### src/rtl/noc_packet_injector_if.sv
// Local-channel bundle between a compute tile and the NoC injector: request, payload and
// injection-channel signals. master = injector side, slave = tile/fabric side.
interface noc_packet_injector_if #(
    parameter int unsigned Noc_Data_Width = 32,
    parameter int unsigned COORD_W        = 4,
    parameter int unsigned LEN_W          = 8
);
    logic                      req_valid;
    logic                      req_ready;
    logic [COORD_W-1:0]        req_dst_x;
    logic [COORD_W-1:0]        req_dst_y;
    logic [LEN_W-1:0]          req_len;

    logic                      pl_valid;
    logic                      pl_ready;
    logic [Noc_Data_Width-1:0] pl_data;

    logic                      inj_valid;
    logic                      inj_ready;
    logic [Noc_Data_Width-1:0] inj_flit;
    logic                      inj_vc_ready;
    logic                      inj_is_header;
    logic                      inj_is_tail;

    modport master (
        input  req_valid, req_dst_x, req_dst_y, req_len,
        input  pl_valid, pl_data,
        input  inj_ready, inj_vc_ready,
        output req_ready, pl_ready,
        output inj_valid, inj_flit, inj_is_header, inj_is_tail
    );

    modport slave (
        output req_valid, req_dst_x, req_dst_y, req_len,
        output pl_valid, pl_data,
        output inj_ready, inj_vc_ready,
        input  req_ready, pl_ready,
        input  inj_valid, inj_flit, inj_is_header, inj_is_tail
    );
endinterface

### src/rtl/noc_packet_injector.sv
// Packetizer for one NoC local channel: header flit then payload flits, wormhole VC hold.
// Define NOC_PACKET_INJECTOR_STATS_EN to add packet/flit/stall counter outputs.
module noc_packet_injector #(
    parameter int unsigned Noc_Data_Width = 32,
    parameter int unsigned COORD_W        = 4,
    parameter int unsigned LEN_W          = 8,
    parameter int unsigned SRC_X          = 0,
    parameter int unsigned SRC_Y          = 0
) (
    input  logic                         i_noc_clk,
    input  logic                         i_noc_rst,
    noc_packet_injector_if.master        inj_bus
`ifdef NOC_PACKET_INJECTOR_STATS_EN
    ,
    output logic [31:0]                  o_stat_pkt_cnt,
    output logic [31:0]                  o_stat_flit_cnt,
    output logic [31:0]                  o_stat_stall_cnt
`endif
);

    localparam int unsigned HdrW = LEN_W + 4 * COORD_W;
    localparam logic [COORD_W-1:0] SrcX = COORD_W'(SRC_X);
    localparam logic [COORD_W-1:0] SrcY = COORD_W'(SRC_Y);

    typedef enum logic [1:0] {
        StIdle,
        StWaitVc,
        StHead,
        StBody
    } state_e;

    state_e                    r_state,     w_state_nxt;
    logic [COORD_W-1:0]        r_dst_x,     w_dst_x_nxt;
    logic [COORD_W-1:0]        r_dst_y,     w_dst_y_nxt;
    logic [LEN_W-1:0]          r_len,       w_len_nxt;
    logic [LEN_W-1:0]          r_remaining, w_remaining_nxt;
    logic                      r_valid,     w_valid_nxt;
    logic [Noc_Data_Width-1:0] r_flit,      w_flit_nxt;
    logic                      r_is_header, w_is_header_nxt;
    logic                      r_is_tail,   w_is_tail_nxt;

    logic                      w_req_ready;
    logic                      w_pl_ready;
    logic                      w_flit_xfer;
    logic [Noc_Data_Width-1:0] w_header;

    always_comb begin
        w_header           = '0;
        w_header[HdrW-1:0] = {r_len, SrcY, SrcX, r_dst_y, r_dst_x};
    end

    assign w_flit_xfer = r_valid && inj_bus.inj_ready;

    always_comb begin
        w_state_nxt     = r_state;
        w_dst_x_nxt     = r_dst_x;
        w_dst_y_nxt     = r_dst_y;
        w_len_nxt       = r_len;
        w_remaining_nxt = r_remaining;
        w_valid_nxt     = r_valid;
        w_flit_nxt      = r_flit;
        w_is_header_nxt = r_is_header;
        w_is_tail_nxt   = r_is_tail;
        w_req_ready     = 1'b0;
        w_pl_ready      = 1'b0;

        unique case (r_state)
            StIdle: begin
                w_req_ready = 1'b1;
                if (inj_bus.req_valid) begin
                    w_dst_x_nxt     = inj_bus.req_dst_x;
                    w_dst_y_nxt     = inj_bus.req_dst_y;
                    w_len_nxt       = inj_bus.req_len;
                    w_remaining_nxt = inj_bus.req_len;
                    w_state_nxt     = StWaitVc;
                end
            end

            StWaitVc: begin
                if (inj_bus.inj_vc_ready) begin
                    w_flit_nxt      = w_header;
                    w_valid_nxt     = 1'b1;
                    w_is_header_nxt = 1'b1;
                    w_is_tail_nxt   = (r_len == '0);
                    w_state_nxt     = StHead;
                end
            end

            StHead: begin
                // Open the payload port while the header drains so the first word follows it.
                w_pl_ready = inj_bus.inj_ready && (r_len != '0);
                if (w_flit_xfer) begin
                    if (r_len == '0) begin
                        w_valid_nxt = 1'b0;
                        w_state_nxt = StIdle;
                    end else begin
                        w_state_nxt = StBody;
                        if (inj_bus.pl_valid) begin
                            w_flit_nxt      = inj_bus.pl_data;
                            w_is_header_nxt = 1'b0;
                            w_is_tail_nxt   = (r_remaining == LEN_W'(1));
                            w_remaining_nxt = r_remaining - LEN_W'(1);
                        end else begin
                            w_valid_nxt = 1'b0;
                        end
                    end
                end
            end

            StBody: begin
                w_pl_ready = (!r_valid || inj_bus.inj_ready) && (r_remaining != '0);
                if (w_pl_ready && inj_bus.pl_valid) begin
                    w_flit_nxt      = inj_bus.pl_data;
                    w_valid_nxt     = 1'b1;
                    w_is_header_nxt = 1'b0;
                    w_is_tail_nxt   = (r_remaining == LEN_W'(1));
                    w_remaining_nxt = r_remaining - LEN_W'(1);
                end else if (w_flit_xfer) begin
                    // Drained with nothing to replace it: a bubble, or the tail just left.
                    w_valid_nxt = 1'b0;
                    if (r_remaining == '0) begin
                        w_state_nxt = StIdle;
                    end
                end
            end

            default: begin
                w_state_nxt = StIdle;
            end
        endcase
    end

    always_ff @(posedge i_noc_clk) begin
        if (i_noc_rst) begin
            r_state     <= StIdle;
            r_dst_x     <= '0;
            r_dst_y     <= '0;
            r_len       <= '0;
            r_remaining <= '0;
            r_valid     <= 1'b0;
            r_flit      <= '0;
            r_is_header <= 1'b0;
            r_is_tail   <= 1'b0;
        end else begin
            r_state     <= w_state_nxt;
            r_dst_x     <= w_dst_x_nxt;
            r_dst_y     <= w_dst_y_nxt;
            r_len       <= w_len_nxt;
            r_remaining <= w_remaining_nxt;
            r_valid     <= w_valid_nxt;
            r_flit      <= w_flit_nxt;
            r_is_header <= w_is_header_nxt;
            r_is_tail   <= w_is_tail_nxt;
        end
    end

    // Handshake readies are held low while reset is asserted so nothing is accepted.
    assign inj_bus.req_ready     = w_req_ready && !i_noc_rst;
    assign inj_bus.pl_ready      = w_pl_ready && !i_noc_rst;
    assign inj_bus.inj_valid     = r_valid;
    assign inj_bus.inj_flit      = r_flit;
    assign inj_bus.inj_is_header = r_is_header;
    assign inj_bus.inj_is_tail   = r_is_tail;

`ifdef NOC_PACKET_INJECTOR_STATS_EN
    logic [31:0] r_stat_pkt_cnt;
    logic [31:0] r_stat_flit_cnt;
    logic [31:0] r_stat_stall_cnt;
    logic        w_stall;

    assign w_stall = (r_valid && !inj_bus.inj_ready) ||
                     ((r_state == StWaitVc) && !inj_bus.inj_vc_ready);

    always_ff @(posedge i_noc_clk) begin
        if (i_noc_rst) begin
            r_stat_pkt_cnt   <= '0;
            r_stat_flit_cnt  <= '0;
            r_stat_stall_cnt <= '0;
        end else begin
            if (w_flit_xfer) begin
                r_stat_flit_cnt <= r_stat_flit_cnt + 32'd1;
            end
            if (w_flit_xfer && r_is_tail) begin
                r_stat_pkt_cnt <= r_stat_pkt_cnt + 32'd1;
            end
            if (w_stall) begin
                r_stat_stall_cnt <= r_stat_stall_cnt + 32'd1;
            end
        end
    end

    assign o_stat_pkt_cnt   = r_stat_pkt_cnt;
    assign o_stat_flit_cnt  = r_stat_flit_cnt;
    assign o_stat_stall_cnt = r_stat_stall_cnt;
`endif

endmodule

### src/flat_wrapper.sv
// flat-port wrapper written by rule: the top's interface ports become plain ports
module noc_packet_injector_flat 
#(
    parameter int unsigned Noc_Data_Width = 32,
    parameter int unsigned COORD_W        = 4,
    parameter int unsigned LEN_W          = 8,
    parameter int unsigned SRC_X          = 0,
    parameter int unsigned SRC_Y          = 0
)
  (i_noc_clk, i_noc_rst, inj_bus_req_valid, inj_bus_req_dst_x, inj_bus_req_dst_y, inj_bus_req_len, inj_bus_pl_valid, inj_bus_pl_data, inj_bus_inj_ready, inj_bus_inj_vc_ready, inj_bus_req_ready, inj_bus_pl_ready, inj_bus_inj_valid, inj_bus_inj_flit, inj_bus_inj_is_header, inj_bus_inj_is_tail);
  noc_packet_injector_if #(.Noc_Data_Width(Noc_Data_Width), .COORD_W(COORD_W), .LEN_W(LEN_W)) inj_bus_i ();
  input  logic i_noc_clk;
  input  logic i_noc_rst;
  input wire logic [$bits(inj_bus_i.req_valid)-1:0] inj_bus_req_valid;
  input wire logic [$bits(inj_bus_i.req_dst_x)-1:0] inj_bus_req_dst_x;
  input wire logic [$bits(inj_bus_i.req_dst_y)-1:0] inj_bus_req_dst_y;
  input wire logic [$bits(inj_bus_i.req_len)-1:0] inj_bus_req_len;
  input wire logic [$bits(inj_bus_i.pl_valid)-1:0] inj_bus_pl_valid;
  input wire logic [$bits(inj_bus_i.pl_data)-1:0] inj_bus_pl_data;
  input wire logic [$bits(inj_bus_i.inj_ready)-1:0] inj_bus_inj_ready;
  input wire logic [$bits(inj_bus_i.inj_vc_ready)-1:0] inj_bus_inj_vc_ready;
  output wire logic [$bits(inj_bus_i.req_ready)-1:0] inj_bus_req_ready;
  output wire logic [$bits(inj_bus_i.pl_ready)-1:0] inj_bus_pl_ready;
  output wire logic [$bits(inj_bus_i.inj_valid)-1:0] inj_bus_inj_valid;
  output wire logic [$bits(inj_bus_i.inj_flit)-1:0] inj_bus_inj_flit;
  output wire logic [$bits(inj_bus_i.inj_is_header)-1:0] inj_bus_inj_is_header;
  output wire logic [$bits(inj_bus_i.inj_is_tail)-1:0] inj_bus_inj_is_tail;
  assign inj_bus_i.req_valid = inj_bus_req_valid;
  assign inj_bus_i.req_dst_x = inj_bus_req_dst_x;
  assign inj_bus_i.req_dst_y = inj_bus_req_dst_y;
  assign inj_bus_i.req_len = inj_bus_req_len;
  assign inj_bus_i.pl_valid = inj_bus_pl_valid;
  assign inj_bus_i.pl_data = inj_bus_pl_data;
  assign inj_bus_i.inj_ready = inj_bus_inj_ready;
  assign inj_bus_i.inj_vc_ready = inj_bus_inj_vc_ready;
  assign inj_bus_req_ready = inj_bus_i.req_ready;
  assign inj_bus_pl_ready = inj_bus_i.pl_ready;
  assign inj_bus_inj_valid = inj_bus_i.inj_valid;
  assign inj_bus_inj_flit = inj_bus_i.inj_flit;
  assign inj_bus_inj_is_header = inj_bus_i.inj_is_header;
  assign inj_bus_inj_is_tail = inj_bus_i.inj_is_tail;
  noc_packet_injector #(.Noc_Data_Width(Noc_Data_Width), .COORD_W(COORD_W), .LEN_W(LEN_W), .SRC_X(SRC_X), .SRC_Y(SRC_Y)) u_core (.i_noc_clk(i_noc_clk), .i_noc_rst(i_noc_rst), .inj_bus(inj_bus_i));
endmodule
### config.mk
export PLATFORM = ihp-sg13g2
export DESIGN_NAME = noc_packet_injector_flat
export DESIGN_NICKNAME = d
export VERILOG_FILES = /design/src/rtl/noc_packet_injector_if.sv /design/src/rtl/noc_packet_injector.sv /design/src/flat_wrapper.sv
export SDC_FILE = /design/constraint.sdc
export NUM_CORES = 1
export LEC_CHECK = 0
export BUFFER_PORTS_ARGS = -buffer_cell sg13g2_buf_2
export CORE_MARGIN = 35
export CORE_UTILIZATION = 48
export CTS_CLUSTER_DIAMETER = 30
export DETAILED_ROUTE_END_ITERATION = 16
export HOLD_SLACK_MARGIN = 0.05
export MAX_ROUTING_LAYER = Metal4
export PLACE_DENSITY_LB_ADDON = 0.1
export SYNTH_ARGS = -nofsm -noshare
export SYNTH_HDL_FRONTEND = slang
export SYNTH_SLANG_ARGS = --single-unit
### constraint.sdc
create_clock -name i_noc_clk -period 1.65 [get_ports i_noc_clk]
set_clock_uncertainty 0.2 [all_clocks]
set_input_delay 0.495 -clock i_noc_clk [delete_from_list [all_inputs] [get_ports i_noc_clk]]
set_output_delay 0.495 -clock i_noc_clk [all_outputs]
set_load 0.05 [all_outputs]
### ihp-sg13g2_excerpts/config.mk
# Some lines of ihp-sg13g2/config.mk
# A value set with ?= is a default, which the design's own settings replace.
export DONT_USE_CELLS += \
sg13g2_lgcp_1 \
sg13g2_sighold \
sg13g2_slgcp_1 \
sg13g2_dfrbp_2
export CORE_MARGIN ?= 17.5
export PLACE_DENSITY ?= 0.65
export MIN_ROUTING_LAYER    ?= Metal2
export MAX_ROUTING_LAYER    ?= Metal5
### ihp-sg13g2_excerpts/tech.lef
# Some lines of ihp-sg13g2/lef/sg13g2_tech.lef
LAYER Metal2
  TYPE ROUTING ;
  DIRECTION VERTICAL ;
  PITCH 0.48 ;
  WIDTH 0.20 ;
END Metal2
LAYER Metal3
  TYPE ROUTING ;
  DIRECTION HORIZONTAL ;
  PITCH 0.42 ;
  WIDTH 0.20 ;
END Metal3
LAYER Metal4
  TYPE ROUTING ;
  DIRECTION VERTICAL ;
  PITCH 0.48 ;
  WIDTH 0.20 ;
END Metal4
LAYER Metal5
  TYPE ROUTING ;
  DIRECTION HORIZONTAL ;
  PITCH 0.42 ;
  WIDTH 0.20 ;
END Metal5
# Some lines of ihp-sg13g2/lef/sg13g2_stdcell.lef
SITE CoreSite
  CLASS CORE ;
  SIZE 0.48 BY 3.78 ;
END CoreSite
### ihp-sg13g2_excerpts/setRC.tcl
# Some lines of ihp-sg13g2/setRC.tcl
# kohm/um and pF/um, for estimates until the routed wires are extracted.
set_layer_rc -layer Metal2 -resistance 2.53519E-03 -capacitance 1.69121E-04
set_layer_rc -layer Metal3 -resistance 1.54329E-03 -capacitance 1.82832E-04
set_layer_rc -layer Metal4 -resistance 6.31424E-04 -capacitance 1.66454E-04
set_layer_rc -layer Metal5 -resistance 6.84051E-04 -capacitance 8.57431E-05
set_wire_rc -signal -resistance 2.07259E-03 -capacitance 1.73072E-04
set_wire_rc -clock -resistance 2.48603E-03 -capacitance 1.44812E-04
### ihp-sg13g2_excerpts/cells.lib
/* Parts of the Liberty data used for synthesis and timing (excerpt, values as in the source).
   Cells: for some kinds of gate, the type with the most instances after synthesis of the first run.
   Some cells of the worst setup path after layout of the first run are included. Some of that
   path's arcs have their delay table, with only the index points near the path's slews and loads.
   Where several tables fit an arc's edges, the slowest sets its delay; tables that set no delay on
   this path are left out. Everything else is left out. */
/* ihp-sg13g2/lib/sg13g2_stdcell_typ_1p20V_25C.lib */
library (sg13g2_stdcell_typ_1p20V_25C) {
  delay_model : table_lookup;
  capacitive_load_unit (1,pf);
  leakage_power_unit : "1pW";
  time_unit : "1ns";
  voltage_unit : "1V";
  nom_temperature : 25;
  nom_voltage : 1.2;
  operating_conditions (sg13g2_stdcell_typ_1p20V_25C) {
    process : 1;
    temperature : 25;
    voltage : 1.2;
  }
  lu_table_template (TIMING_DELAY_7x7ds1) {
    variable_1 : input_net_transition;
    variable_2 : total_output_net_capacitance;
  }
  cell (sg13g2_a21oi_1) {
    area : 9.072;
    cell_leakage_power : 114.477;
    pin (Y) {
      direction : "output";
      function : "!((A1*A2)+B1)";
    }
    pin (A1) {
      direction : "input";
      capacitance : 0.00301392;
    }
    pin (A2) {
      direction : "input";
      capacitance : 0.00304949;
    }
    pin (B1) {
      direction : "input";
      capacitance : 0.00287829;
    }
  }
  cell (sg13g2_a21oi_2) {
    area : 14.5152;
    pin (Y) {
      direction : "output";
      function : "!((A1*A2)+B1)";
      timing () {
        related_pin : "B1";
        timing_sense : negative_unate;
        timing_type : combinational;
        when : "(A1 * !A2)";
        cell_fall (TIMING_DELAY_7x7ds1) {
          index_1 ("0.0966, 0.174, 0.3294");
          index_2 ("0.001, 0.0468, 0.078");
          values ( \
            "0.0394624, 0.119988, 0.157618", \
            "0.0497939, 0.154382, 0.198627", \
            "0.0622819, 0.205823, 0.262563" \
          );
        }
      }
    }
    pin (A1) {
      direction : "input";
      capacitance : 0.00581304;
    }
    pin (A2) {
      direction : "input";
      capacitance : 0.00608028;
    }
    pin (B1) {
      direction : "input";
      capacitance : 0.00564011;
    }
  }
  cell (sg13g2_a221oi_1) {
    area : 14.5152;
    pin (Y) {
      direction : "output";
      function : "!((A1*A2)+(B1*B2)+C1)";
      timing () {
        related_pin : "C1";
        timing_sense : negative_unate;
        timing_type : combinational;
        when : "(!A1 * !A2 * B1 * !B2)";
        cell_rise (TIMING_DELAY_7x7ds1) {
          index_1 ("0.0186, 0.0966, 0.174");
          index_2 ("0.001, 0.0234, 0.039");
          values ( \
            "0.0608354, 0.227885, 0.341697", \
            "0.0892334, 0.26018, 0.37449", \
            "0.109292, 0.292247, 0.406441" \
          );
        }
      }
    }
    pin (A1) {
      direction : "input";
      capacitance : 0.00296655;
    }
    pin (A2) {
      direction : "input";
      capacitance : 0.00300247;
    }
    pin (B1) {
      direction : "input";
      capacitance : 0.00292453;
    }
    pin (B2) {
      direction : "input";
      capacitance : 0.00302059;
    }
    pin (C1) {
      direction : "input";
      capacitance : 0.0028559;
    }
  }
  cell (sg13g2_and2_1) {
    area : 9.072;
    cell_leakage_power : 137.61;
    pin (X) {
      direction : "output";
      function : "(A*B)";
    }
    pin (A) {
      direction : "input";
      capacitance : 0.00254256;
    }
    pin (B) {
      direction : "input";
      capacitance : 0.00253612;
    }
  }
  cell (sg13g2_buf_8) {
    area : 23.5872;
    pin (X) {
      direction : "output";
      function : "A";
      timing () {
        related_pin : "A";
        timing_sense : positive_unate;
        timing_type : combinational;
        cell_rise (TIMING_DELAY_7x7ds1) {
          index_1 ("0.0966, 0.174");
          index_2 ("0.001, 0.1872");
          values ( \
            "0.0936785, 0.167695", \
            "0.118276, 0.194256" \
          );
        }
      }
    }
    pin (A) {
      direction : "input";
      capacitance : 0.00856578;
    }
  }
  cell (sg13g2_dfrbpq_1) {
    area : 48.9888;
    cell_leakage_power : 510.516;
    pin (Q) {
      direction : "output";
      function : "IQ";
      timing () {
        related_pin : "CLK";
        timing_sense : non_unate;
        timing_type : rising_edge;
        cell_rise (TIMING_DELAY_7x7ds1) {
          index_1 ("0.0186, 0.0966, 0.174");
          index_2 ("0.0234, 0.039, 0.0648");
          values ( \
            "0.221556, 0.264872, 0.336742", \
            "0.259702, 0.303134, 0.374646", \
            "0.28525, 0.328671, 0.400172" \
          );
        }
      }
    }
    pin (CLK) {
      direction : "input";
      capacitance : 0.00276968;
    }
    pin (D) {
      direction : "input";
      capacitance : 0.00141962;
    }
    pin (RESET_B) {
      direction : "input";
      capacitance : 0.00508666;
    }
    ff (IQ,IQN) {
      clear : "RESET_B'";
      clocked_on : "CLK";
      next_state : "D";
    }
  }
  cell (sg13g2_inv_1) {
    area : 5.4432;
    pin (Y) {
      direction : "output";
      function : "!(A)";
      timing () {
        related_pin : "A";
        timing_sense : negative_unate;
        timing_type : combinational;
        cell_fall (TIMING_DELAY_7x7ds1) {
          index_1 ("0.0186, 0.0966, 0.174, 0.3294");
          index_2 ("0.001, 0.0234");
          values ( \
            "0.0198838, 0.0721482", \
            "0.0396842, 0.11785", \
            "0.0504068, 0.151895", \
            "0.0639681, 0.20284" \
          );
        }
      }
    }
    pin (A) {
      direction : "input";
      capacitance : 0.00286745;
    }
  }
  cell (sg13g2_nand2_1) {
    area : 7.2576;
    cell_leakage_power : 81.2456;
    pin (Y) {
      direction : "output";
      function : "!(A*B)";
    }
    pin (A) {
      direction : "input";
      capacitance : 0.00288593;
    }
    pin (B) {
      direction : "input";
      capacitance : 0.00297812;
    }
  }
  cell (sg13g2_nor2_1) {
    area : 7.2576;
    cell_leakage_power : 82.9235;
    pin (Y) {
      direction : "output";
      function : "!(A+B)";
    }
    pin (A) {
      direction : "input";
      capacitance : 0.00304068;
    }
    pin (B) {
      direction : "input";
      capacitance : 0.00291906;
    }
  }
  cell (sg13g2_nor3_2) {
    area : 16.3296;
    pin (Y) {
      direction : "output";
      function : "!(A+B+C)";
      timing () {
        related_pin : "C";
        timing_sense : negative_unate;
        timing_type : combinational;
        cell_rise (TIMING_DELAY_7x7ds1) {
          index_1 ("0.0186, 0.0966");
          index_2 ("0.001, 0.0468, 0.078");
          values ( \
            "0.0462979, 0.253526, 0.390759", \
            "0.0695274, 0.282839, 0.420789" \
          );
        }
      }
    }
    pin (A) {
      direction : "input";
      capacitance : 0.00575969;
    }
    pin (B) {
      direction : "input";
      capacitance : 0.0057518;
    }
    pin (C) {
      direction : "input";
      capacitance : 0.00557185;
    }
  }
}
# The excerpt's cells in the synthesized netlist of the first run
# synth_cells_by_type
cell,n,total_area_um2
dfrbpq_1,61,2988.3
nor2_1,43,312.1
nand2_1,39,283.0
a21oi_1,29,263.1
and2_1,20,181.4
a221oi_1,6,87.1
inv_1,5,27.2
buf_8,1,23.6
other types (21),117,1329.8
total,321,5495.7

# Worst setup path after layout of the first run, arc by arc
# With extracted wires. A load is pins plus wire; the timer also models wire resistance, so a delay can differ from the table's value at that load.
# layout_launch
kind,flip-flop to output port
launch_clk_at_ns,0.3275
# layout_path_arcs
cell,pins,edge_in_out,wire_delay_in_ns,input_transition_ns,fanout,load_cap_pF,cell_delay_ns,t_out_ns
dfrbpq_1,CLK->Q,rise->rise,0.0000,0.0316,5,0.0308,0.2483,0.5757
inv_1,A->Y,rise->fall,0.0004,0.1306,2,0.0121,0.0881,0.6643
a221oi_1,C1->Y,fall->rise,0.0002,0.0645,2,0.0124,0.1636,0.8280
a21oi_2,B1->Y,rise->fall,0.0002,0.2144,1,0.0094,0.0739,0.9022
nor3_2,C->Y,fall->rise,0.0001,0.0670,1,0.0111,0.1070,1.0093
buf_8,A->X,rise->rise,0.0002,0.1072,1,0.0541,0.1177,1.1272
# layout_path_end
arrival_time_ns,1.1284
required_ns,0.9550
setup_slack_ns,-0.1734

==> out/results.txt, run 1 <==
Crit path max-delay family - flip-flops
Most common library cell in the layout ignoring fill and taps - buf_2
Syn Inst Count - 321
CP max stage cell - dfrbpq_1
Top sig layer - Metal4
GRT overflow - 0
Area Growth Syn to Fin - 46.2%
Share of cells above drive strength 1 - 0.355
NumNets Final - 596
Gr usage total - 0.0834
R2R Path End - u_core.inj_bus.inj_flit[7]
CTS tree - built
Simple-Gate Fraction of Synth Area - 0.248
Clock root buffer - buf_4
Slew margin rel. - 0.898
Minimum clock period - 1820 ps
Vias in the first global route - 3008
PnR worst setup slack - -173 ps
Residual DRC - 0
CTS Buf Count - 17
Sequential element share of the synthesized area - 0.544
Detail Route Antenna Nets - 0
Unrepaired setup endpoints after global routing - true
Worst hold path endpoint - u_core.r_dst_x[2]
Metal3 WL - 6160 um
Initial antenna violation count - 0
Die W - 177 um
Wirelength per Cell - 26.2 um
Yosys reg bits - 61
Most frequent cells in the layout - 102 x buf_2, 61 x tiehi, 56 x dfrbpq_1
Top-Level Pins - 91
Tap cells - 0
Placer congestion estimate - 0.629
Total die area - 0.0313 sq mm
Critical Path Start Type - flip-flop
Pwr Total - 3.92 mW
DR iter-0 viols - 176
# port buffers - 90
Compound-Gate Fraction of Synth Area - 0.114
Fin Hold WS - 103 ps
DP HPWL - 11500 um
Row cnt - 27
Reg2reg path depth - 10
Pins Over Slew Limit - 0
LEAKAGE - 230 nW
Clk pin slew, worst setup/hold paths - 30 ps
Reg2reg setup slack - -10 ps
Core area - 0.0109 sq mm
# diodes - 0
Max stage delay on crit path - 250 ps
Worst Path Buf+Inv - 2
Crit end category - output port
Largest family of logic cells by synthesized area - simple AND/OR/NAND/NOR gates
Crit-path cells - inv_1, a221oi_1, a21oi_2, nor3_2, buf_8
Hold_buf cts - 0
Worst EP required - 950 ps
Post-synth top area share - 0.544
Vias/cell - 5.29
Synth Area per Inst - 17.1 sq um
Later-pin clock latency in the skew report - 330 ps
HP Class - flip-flop to flip-flop
Wire length on Metal2 - 7850 um
Mux contribution to synthesized area - 0.0561
Ys Warns - 1
Crit path DAT - 1130 ps
Fmax - 0.548 GHz
Failing checks - max-fanout violations, negative setup slack
CTS H-tree lvls - 4
Cell Area, Synth - 0.00550 sq mm
Post-Place Setup Slack - -207 ps
Routed wire length - 14200 um
Top cell type by total area after synthesis - dfrbpq_1
First-pass GRT wire length - 20800 um
Via count - 2871
Fillers - 517
Clock Tree Buf Depth - 2
CTS Sinks - 61
Final period utilization - 1.11
Die height - 177 um
Worst-margin pin slew - 257 ps
Routed wl Metal4 - 236 um
Largest net degree at the start of global routing - 17
Starting density of the core - 0.505
Max-fanout violation count - 1
Ranking of synthesized cells by area - dfrbpq_1 54%, nor2_1 5.7%, mux2_1 5.6%
Post-Route Setup TNS - -223 ps
Final Hold Fails - 0
Hold depth - 2
Final design utilization - 0.739
Final setup fails - 7
Pwr/cell area - 489 mW/mm^2
Worst setup path category - flip-flop to output port
Drt pass-1 iters - 4
Hold Startpoint - u_core.r_dst_x[2]
Crit path max fanout - 5
Xor-xnor portion of the synthesized cell area - 0
Netlist cell types - 29
Outcome - finished, violations left
Max rail drop VDD - 8670 uV
Max cap viols - 0
Reg-to-reg startpoint - u_core.r_len[2]
==> worst reg2reg max path: cells and delay by family (launching register included) <==
family,cells,stage delay (ps)
AO/OA/AOI/OAI,2,190
flip-flops,1,190
AND/OR/NAND/NOR,4,460
buffers and inverters,4,490
==> where the power goes <==
group          switching (mW)  total, mW  internal (mW)
logic                   0.342      0.602          0.259
clock network           0.428       1.16          0.734
registers              0.0398       2.16           2.12
total                   0.810       3.92           3.11
==> worst max path at each step <==
stage | from | end | slack, ps | depth (start not counted)
floorplan | inj_bus_inj_ready | inj_bus_pl_ready | -150 | 4
global placement | inj_bus_inj_ready | u_core.inj_bus.inj_flit[17] | -150 | 10
detailed placement | inj_bus_inj_ready | u_core.r_remaining[6] | -210 | 11
CTS | u_core.r_len[2] | inj_bus_pl_ready | -150 | 6
global route | u_core.r_len[3] | inj_bus_pl_ready | -270 | 5
finish | u_core.r_state[0] | inj_bus_pl_ready | -170 | 5
==> flip-flops by register name (all words and copies together), names as in the netlist <==
register	cells
u_core.inj_bus.inj_flit	32
u_core.inj_bus.inj_valid	1
u_core.r_dst_y	4
u_core.inj_bus.inj_is_tail	1
u_core.inj_bus.inj_is_header	1
u_core.r_len	8
u_core.r_state	2
u_core.r_dst_x	4
u_core.r_remaining	8
==> metrics by stage <==
| step | instances | instance area, sq um |
|---|---|---|
| 3_5_place_dp | 514 | 7180 |
| 4_1_cts | 540 | 7720 |
| 5_1_grt | 543 | 8030 |
| 3_3_place_gp | 514 | 7180 |
| 2_1_floorplan | 381 | 5990 |
| 6_report | 543 | 8030 |
==> final cells by class <==
| class | instances | area (sq um) | share of cell area |
|---|---|---|---|
| Sequential cell | 61 | 3000 | 0.373 |
| Multi-Input combinational cell | 234 | 2570 | 0.320 |
| Timing Repair Buffer | 162 | 1580 | 0.196 |
| Tie cell | 61 | 443 | 0.0551 |
| Clock buffer | 17 | 392 | 0.0488 |
| Inverter | 5 | 39.9 | 0.00497 |
| Clock inverter | 3 | 16.3 | 0.00203 |
==> metal layers <==
metal	vias up	GRT usage
Metal1	1539	-
Metal2	1267	0.150
Metal3	65	0.0963
Metal4	0	0
Metal5	-	-
==> synth_stat cells (all sizes together) <==
cell type,instances
dfrbpq,61
nor2,44
nand2,39
a21oi,29
nor3,24
and2,20
buf,20
mux2,17
a21o,16
nand3,8
a221oi,6
inv,5
nor2b,5
a22oi,4
nand3b,4
nor4,4
nand2b,3
nand4,3
o21ai,3
or2,3
and3,2
tiehi,1
==> cell families (layout without fill, tap and decap cells) <==
group           count (synthesis)  in the layout
compound gates                 58             58
buf+inv                        25            187
flops                          61             61
mux                            17             17
other cells                     1             61
simple gates                  159            159
==> repair_timing <==
item | in CTS | in global routing
gates cloned | 0 | 0
gates resized for setup | 13 | 57
setup buffers | 21 | 3
setup endpoints to repair | 38 | 43
pin swaps | 9 | 52
Note: power is estimated with default switching activity, not from simulation.
==> run 2, diff against run 1 <==
--- a/config.mk
+++ b/config.mk
@@ -5,10 +5,11 @@
 export SDC_FILE = /design/constraint.sdc
 export NUM_CORES = 1
 export LEC_CHECK = 0
-export BUFFER_PORTS_ARGS = -buffer_cell sg13g2_buf_2
+export BUFFER_PORTS_ARGS = -buffer_cell sg13g2_buf_1
 export CORE_MARGIN = 35
 export CORE_UTILIZATION = 48
-export CTS_CLUSTER_DIAMETER = 30
+export CTS_BUF_LIST = sg13g2_buf_8 sg13g2_buf_16
+export CTS_CLUSTER_DIAMETER = 80
 export DETAILED_ROUTE_END_ITERATION = 16
 export HOLD_SLACK_MARGIN = 0.05
 export MAX_ROUTING_LAYER = Metal4
==> out/results.txt, run 2 (same netlist as run 1, synthesis figures left out) <==
Outcome - finished, violations left
Failing checks - max-fanout violations, negative setup slack
Clk pin slew, worst setup/hold paths - 30 ps (about the same)
Largest net degree at the start of global routing - 17 (unchanged)
Drt pass-1 iters - 4 (unchanged)
PnR worst setup slack - -149 ps (+24.7 ps)
Area Growth Syn to Fin - 47.1%
Metal3 WL - 5980 um (-2.9%)
Fillers - 482 (-6.8%)
Via count - 2798 (-2.5%)
First-pass GRT wire length - 20200 um (-2.9%)
Reg2reg path depth - 11 (+1)
Vias/cell - 5.13 (-2.9%)
Detail Route Antenna Nets - 0 (unchanged)
Capture point of the worst path - inj_bus_pl_ready
Max FFs per register - 32 (unchanged)
Post-DP Area - 0.00701 sq mm (-2.4%)
Final std cell area, no fill - 0.00808 sq mm (+0.63%)
DP HPWL - 10900 um (-5.1%)
Critical path startpoint - inj_bus_inj_ready
Max rail drop VDD - 11100 uV (+28%)
Clock Tree Buf Depth - 2 (unchanged)
Routed wl Metal4 - 189 um (-20%)
Starting density of the core - 0.505 (unchanged)
Total die area - 0.0313 sq mm (unchanged)
Sw Ratio - 0.190 (-0.0161)
CTS H-tree lvls - 4 (unchanged)
DR iter-0 viols - 148 (-16%)
Psw - 893 uW (+10%)
Final period utilization - 1.09 (-0.0150)
Placed cells - 510 (-0.78%)
Die W - 177 um (unchanged)
Fmax - 0.556 GHz (+1.4%)
Clock root buffer - buf_8
Initial antenna violation count - 0 (unchanged)
Max-fanout violation count - 1 (unchanged)
Later-pin clock latency in the skew report - 290 ps (-40 ps)
Finished Layout Cells - 545 (+0.37%)
Gr usage total - 0.0816 (-0.00180)
Reg-to-reg startpoint - u_core.r_remaining[0]
Reg2reg setup slack - -80 ps (-70 ps)
CTS Sinks - 61 (unchanged)
Core area - 0.0109 sq mm (unchanged)
Most common library cell in the layout ignoring fill and taps - buf_1
Max cap viols - 0 (unchanged)
# diodes - 0 (unchanged)
Crit end category - output port
# port buffers - 90 (unchanged)
Vias in the first global route - 2943 (-2.2%)
NumNets Final - 598 (+0.34%)
Final Hold Fails - 0 (unchanged)
Crit path max fanout - 3 (-2)
Hold_buf cts - 0 (unchanged)
Crit path DAT - 1100 ps (-30 ps)
Worst-margin pin slew - 247 ps (-9.94 ps)
Routed wire length - 13700 um (-4.0%)
Worst setup path category - input port to output port
Worst EP required - 950 ps (about the same)
Placer congestion estimate - 0.643 (+2.3%)
Clock power share - 0.422 (+0.126)
Wirelength per Cell - 25.1 um (-4.3%)
R2R Path End - u_core.inj_bus.inj_flit[2]
Most frequent cells in the layout - 133 x buf_1, 61 x tiehi, 59 x dfrbpq_1
Pwr/cell area - 580 mW/mm^2 (+19%)
Pins Over Slew Limit - 0 (unchanged)
Post-Route Setup TNS - -1440 ps (-1220 ps)
Combinational cell fraction of total power - 0.118 (-0.035)
CTS Buf Count - 17 (unchanged)
Unrepaired setup endpoints after global routing - true
Row cnt - 27 (unchanged)
Share of cells above drive strength 1 - 0.149 (-0.207)
Internal Power - 3.80 mW (+22%)
HP Class - flip-flop to flip-flop
CTS tree - built
Final setup fails - 37 (+30)
Tap cells - 0 (unchanged)
Die height - 177 um (unchanged)
Minimum clock period - 1800 ps (-24.7 ps)
Residual DRC - 0 (unchanged)
Slew margin rel. - 0.902 (+0.00397)
LEAKAGE - 235 nW (+2.1%)
Flop pwr share - 0.459 (-0.091)
Wire length on Metal2 - 7510 um (-4.3%)
Top-Level Pins - 91 (unchanged)
GRT overflow - 0 (unchanged)
Critical Path Start Type - input port
-- run 2: power groups by stage --
stage | Combinational (mW) | Clock [mW] | Sequential, mW
final | 0.555 | 1.98 | 2.15
after global routing | 0.604 | 2.07 | 2.16
after CTS | 0.525 | 2.01 | 2.15
after detailed placement | 0.504 | 0 | 2.17
after global placement | 0.497 | 0 | 2.17
after floorplan | 0.256 | 0 | 2.23
-- run 2: metal layers --
metal / share of wire / GRT usage
Metal2: 0.55 / 0.149
Metal3: 0.44 / 0.0929
Metal4: 0.014 / 0
Metal5: 0 / -
-- run 2: metrics by stage --
stage               hold WS [ps]  setup WS, ps  total power, mW  utilization
floorplan                   72.8          -146             2.49            -
global placement            88.4          -210             2.66        0.644
detailed placement          96.5          -230             2.67        0.644
CTS                          104          -136             4.69        0.728
global route                 118          -191             4.84        0.743
finish                       104          -149             4.69        0.743
-- run 2: worst max-delay path: stages --
cell and delay [ps]:
buf_4 80, inv_8 20, a221oi_1 210, a21oi_2 70, nor3_2 100, buf_8 120
-- run 2: timing repair --
item / 4_1_cts / 5_1_grt
setup buffers: 14 / 2
pin swaps: 8 / 10
resized for setup: 7 / 35
setup endpoints to repair: 8 / 41
-- run 2: how the worst min path moves through the flow --
stage | from | endpoint | slack (ps) | cells after the start
after floorplan | u_core.r_dst_y[3] | u_core.r_dst_y[3] | 70 | 2
after global placement | u_core.r_dst_x[0] | u_core.r_dst_x[0] | 90 | 2
after detailed placement | u_core.r_dst_x[1] | u_core.r_dst_x[1] | 100 | 2
after CTS | u_core.r_dst_x[1] | u_core.r_dst_x[1] | 100 | 2
after global routing | u_core.inj_bus.inj_flit[8] | u_core.inj_bus.inj_flit[8] | 120 | 1
final | u_core.inj_bus.inj_flit[13] | u_core.inj_bus.inj_flit[13] | 100 | 1
-- run 2: area by class of cell --
class / instances / area [sq um] / area share
tie: 61 / 443 / 0.0548
clock buffer: 17 / 749 / 0.0927
clock inverter: 3 / 16.3 / 0.00202
inverter: 5 / 39.9 / 0.00494
sequential: 61 / 2990 / 0.370
timing repair buffer: 164 / 1400 / 0.174
multi-input combinational: 234 / 2440 / 0.302
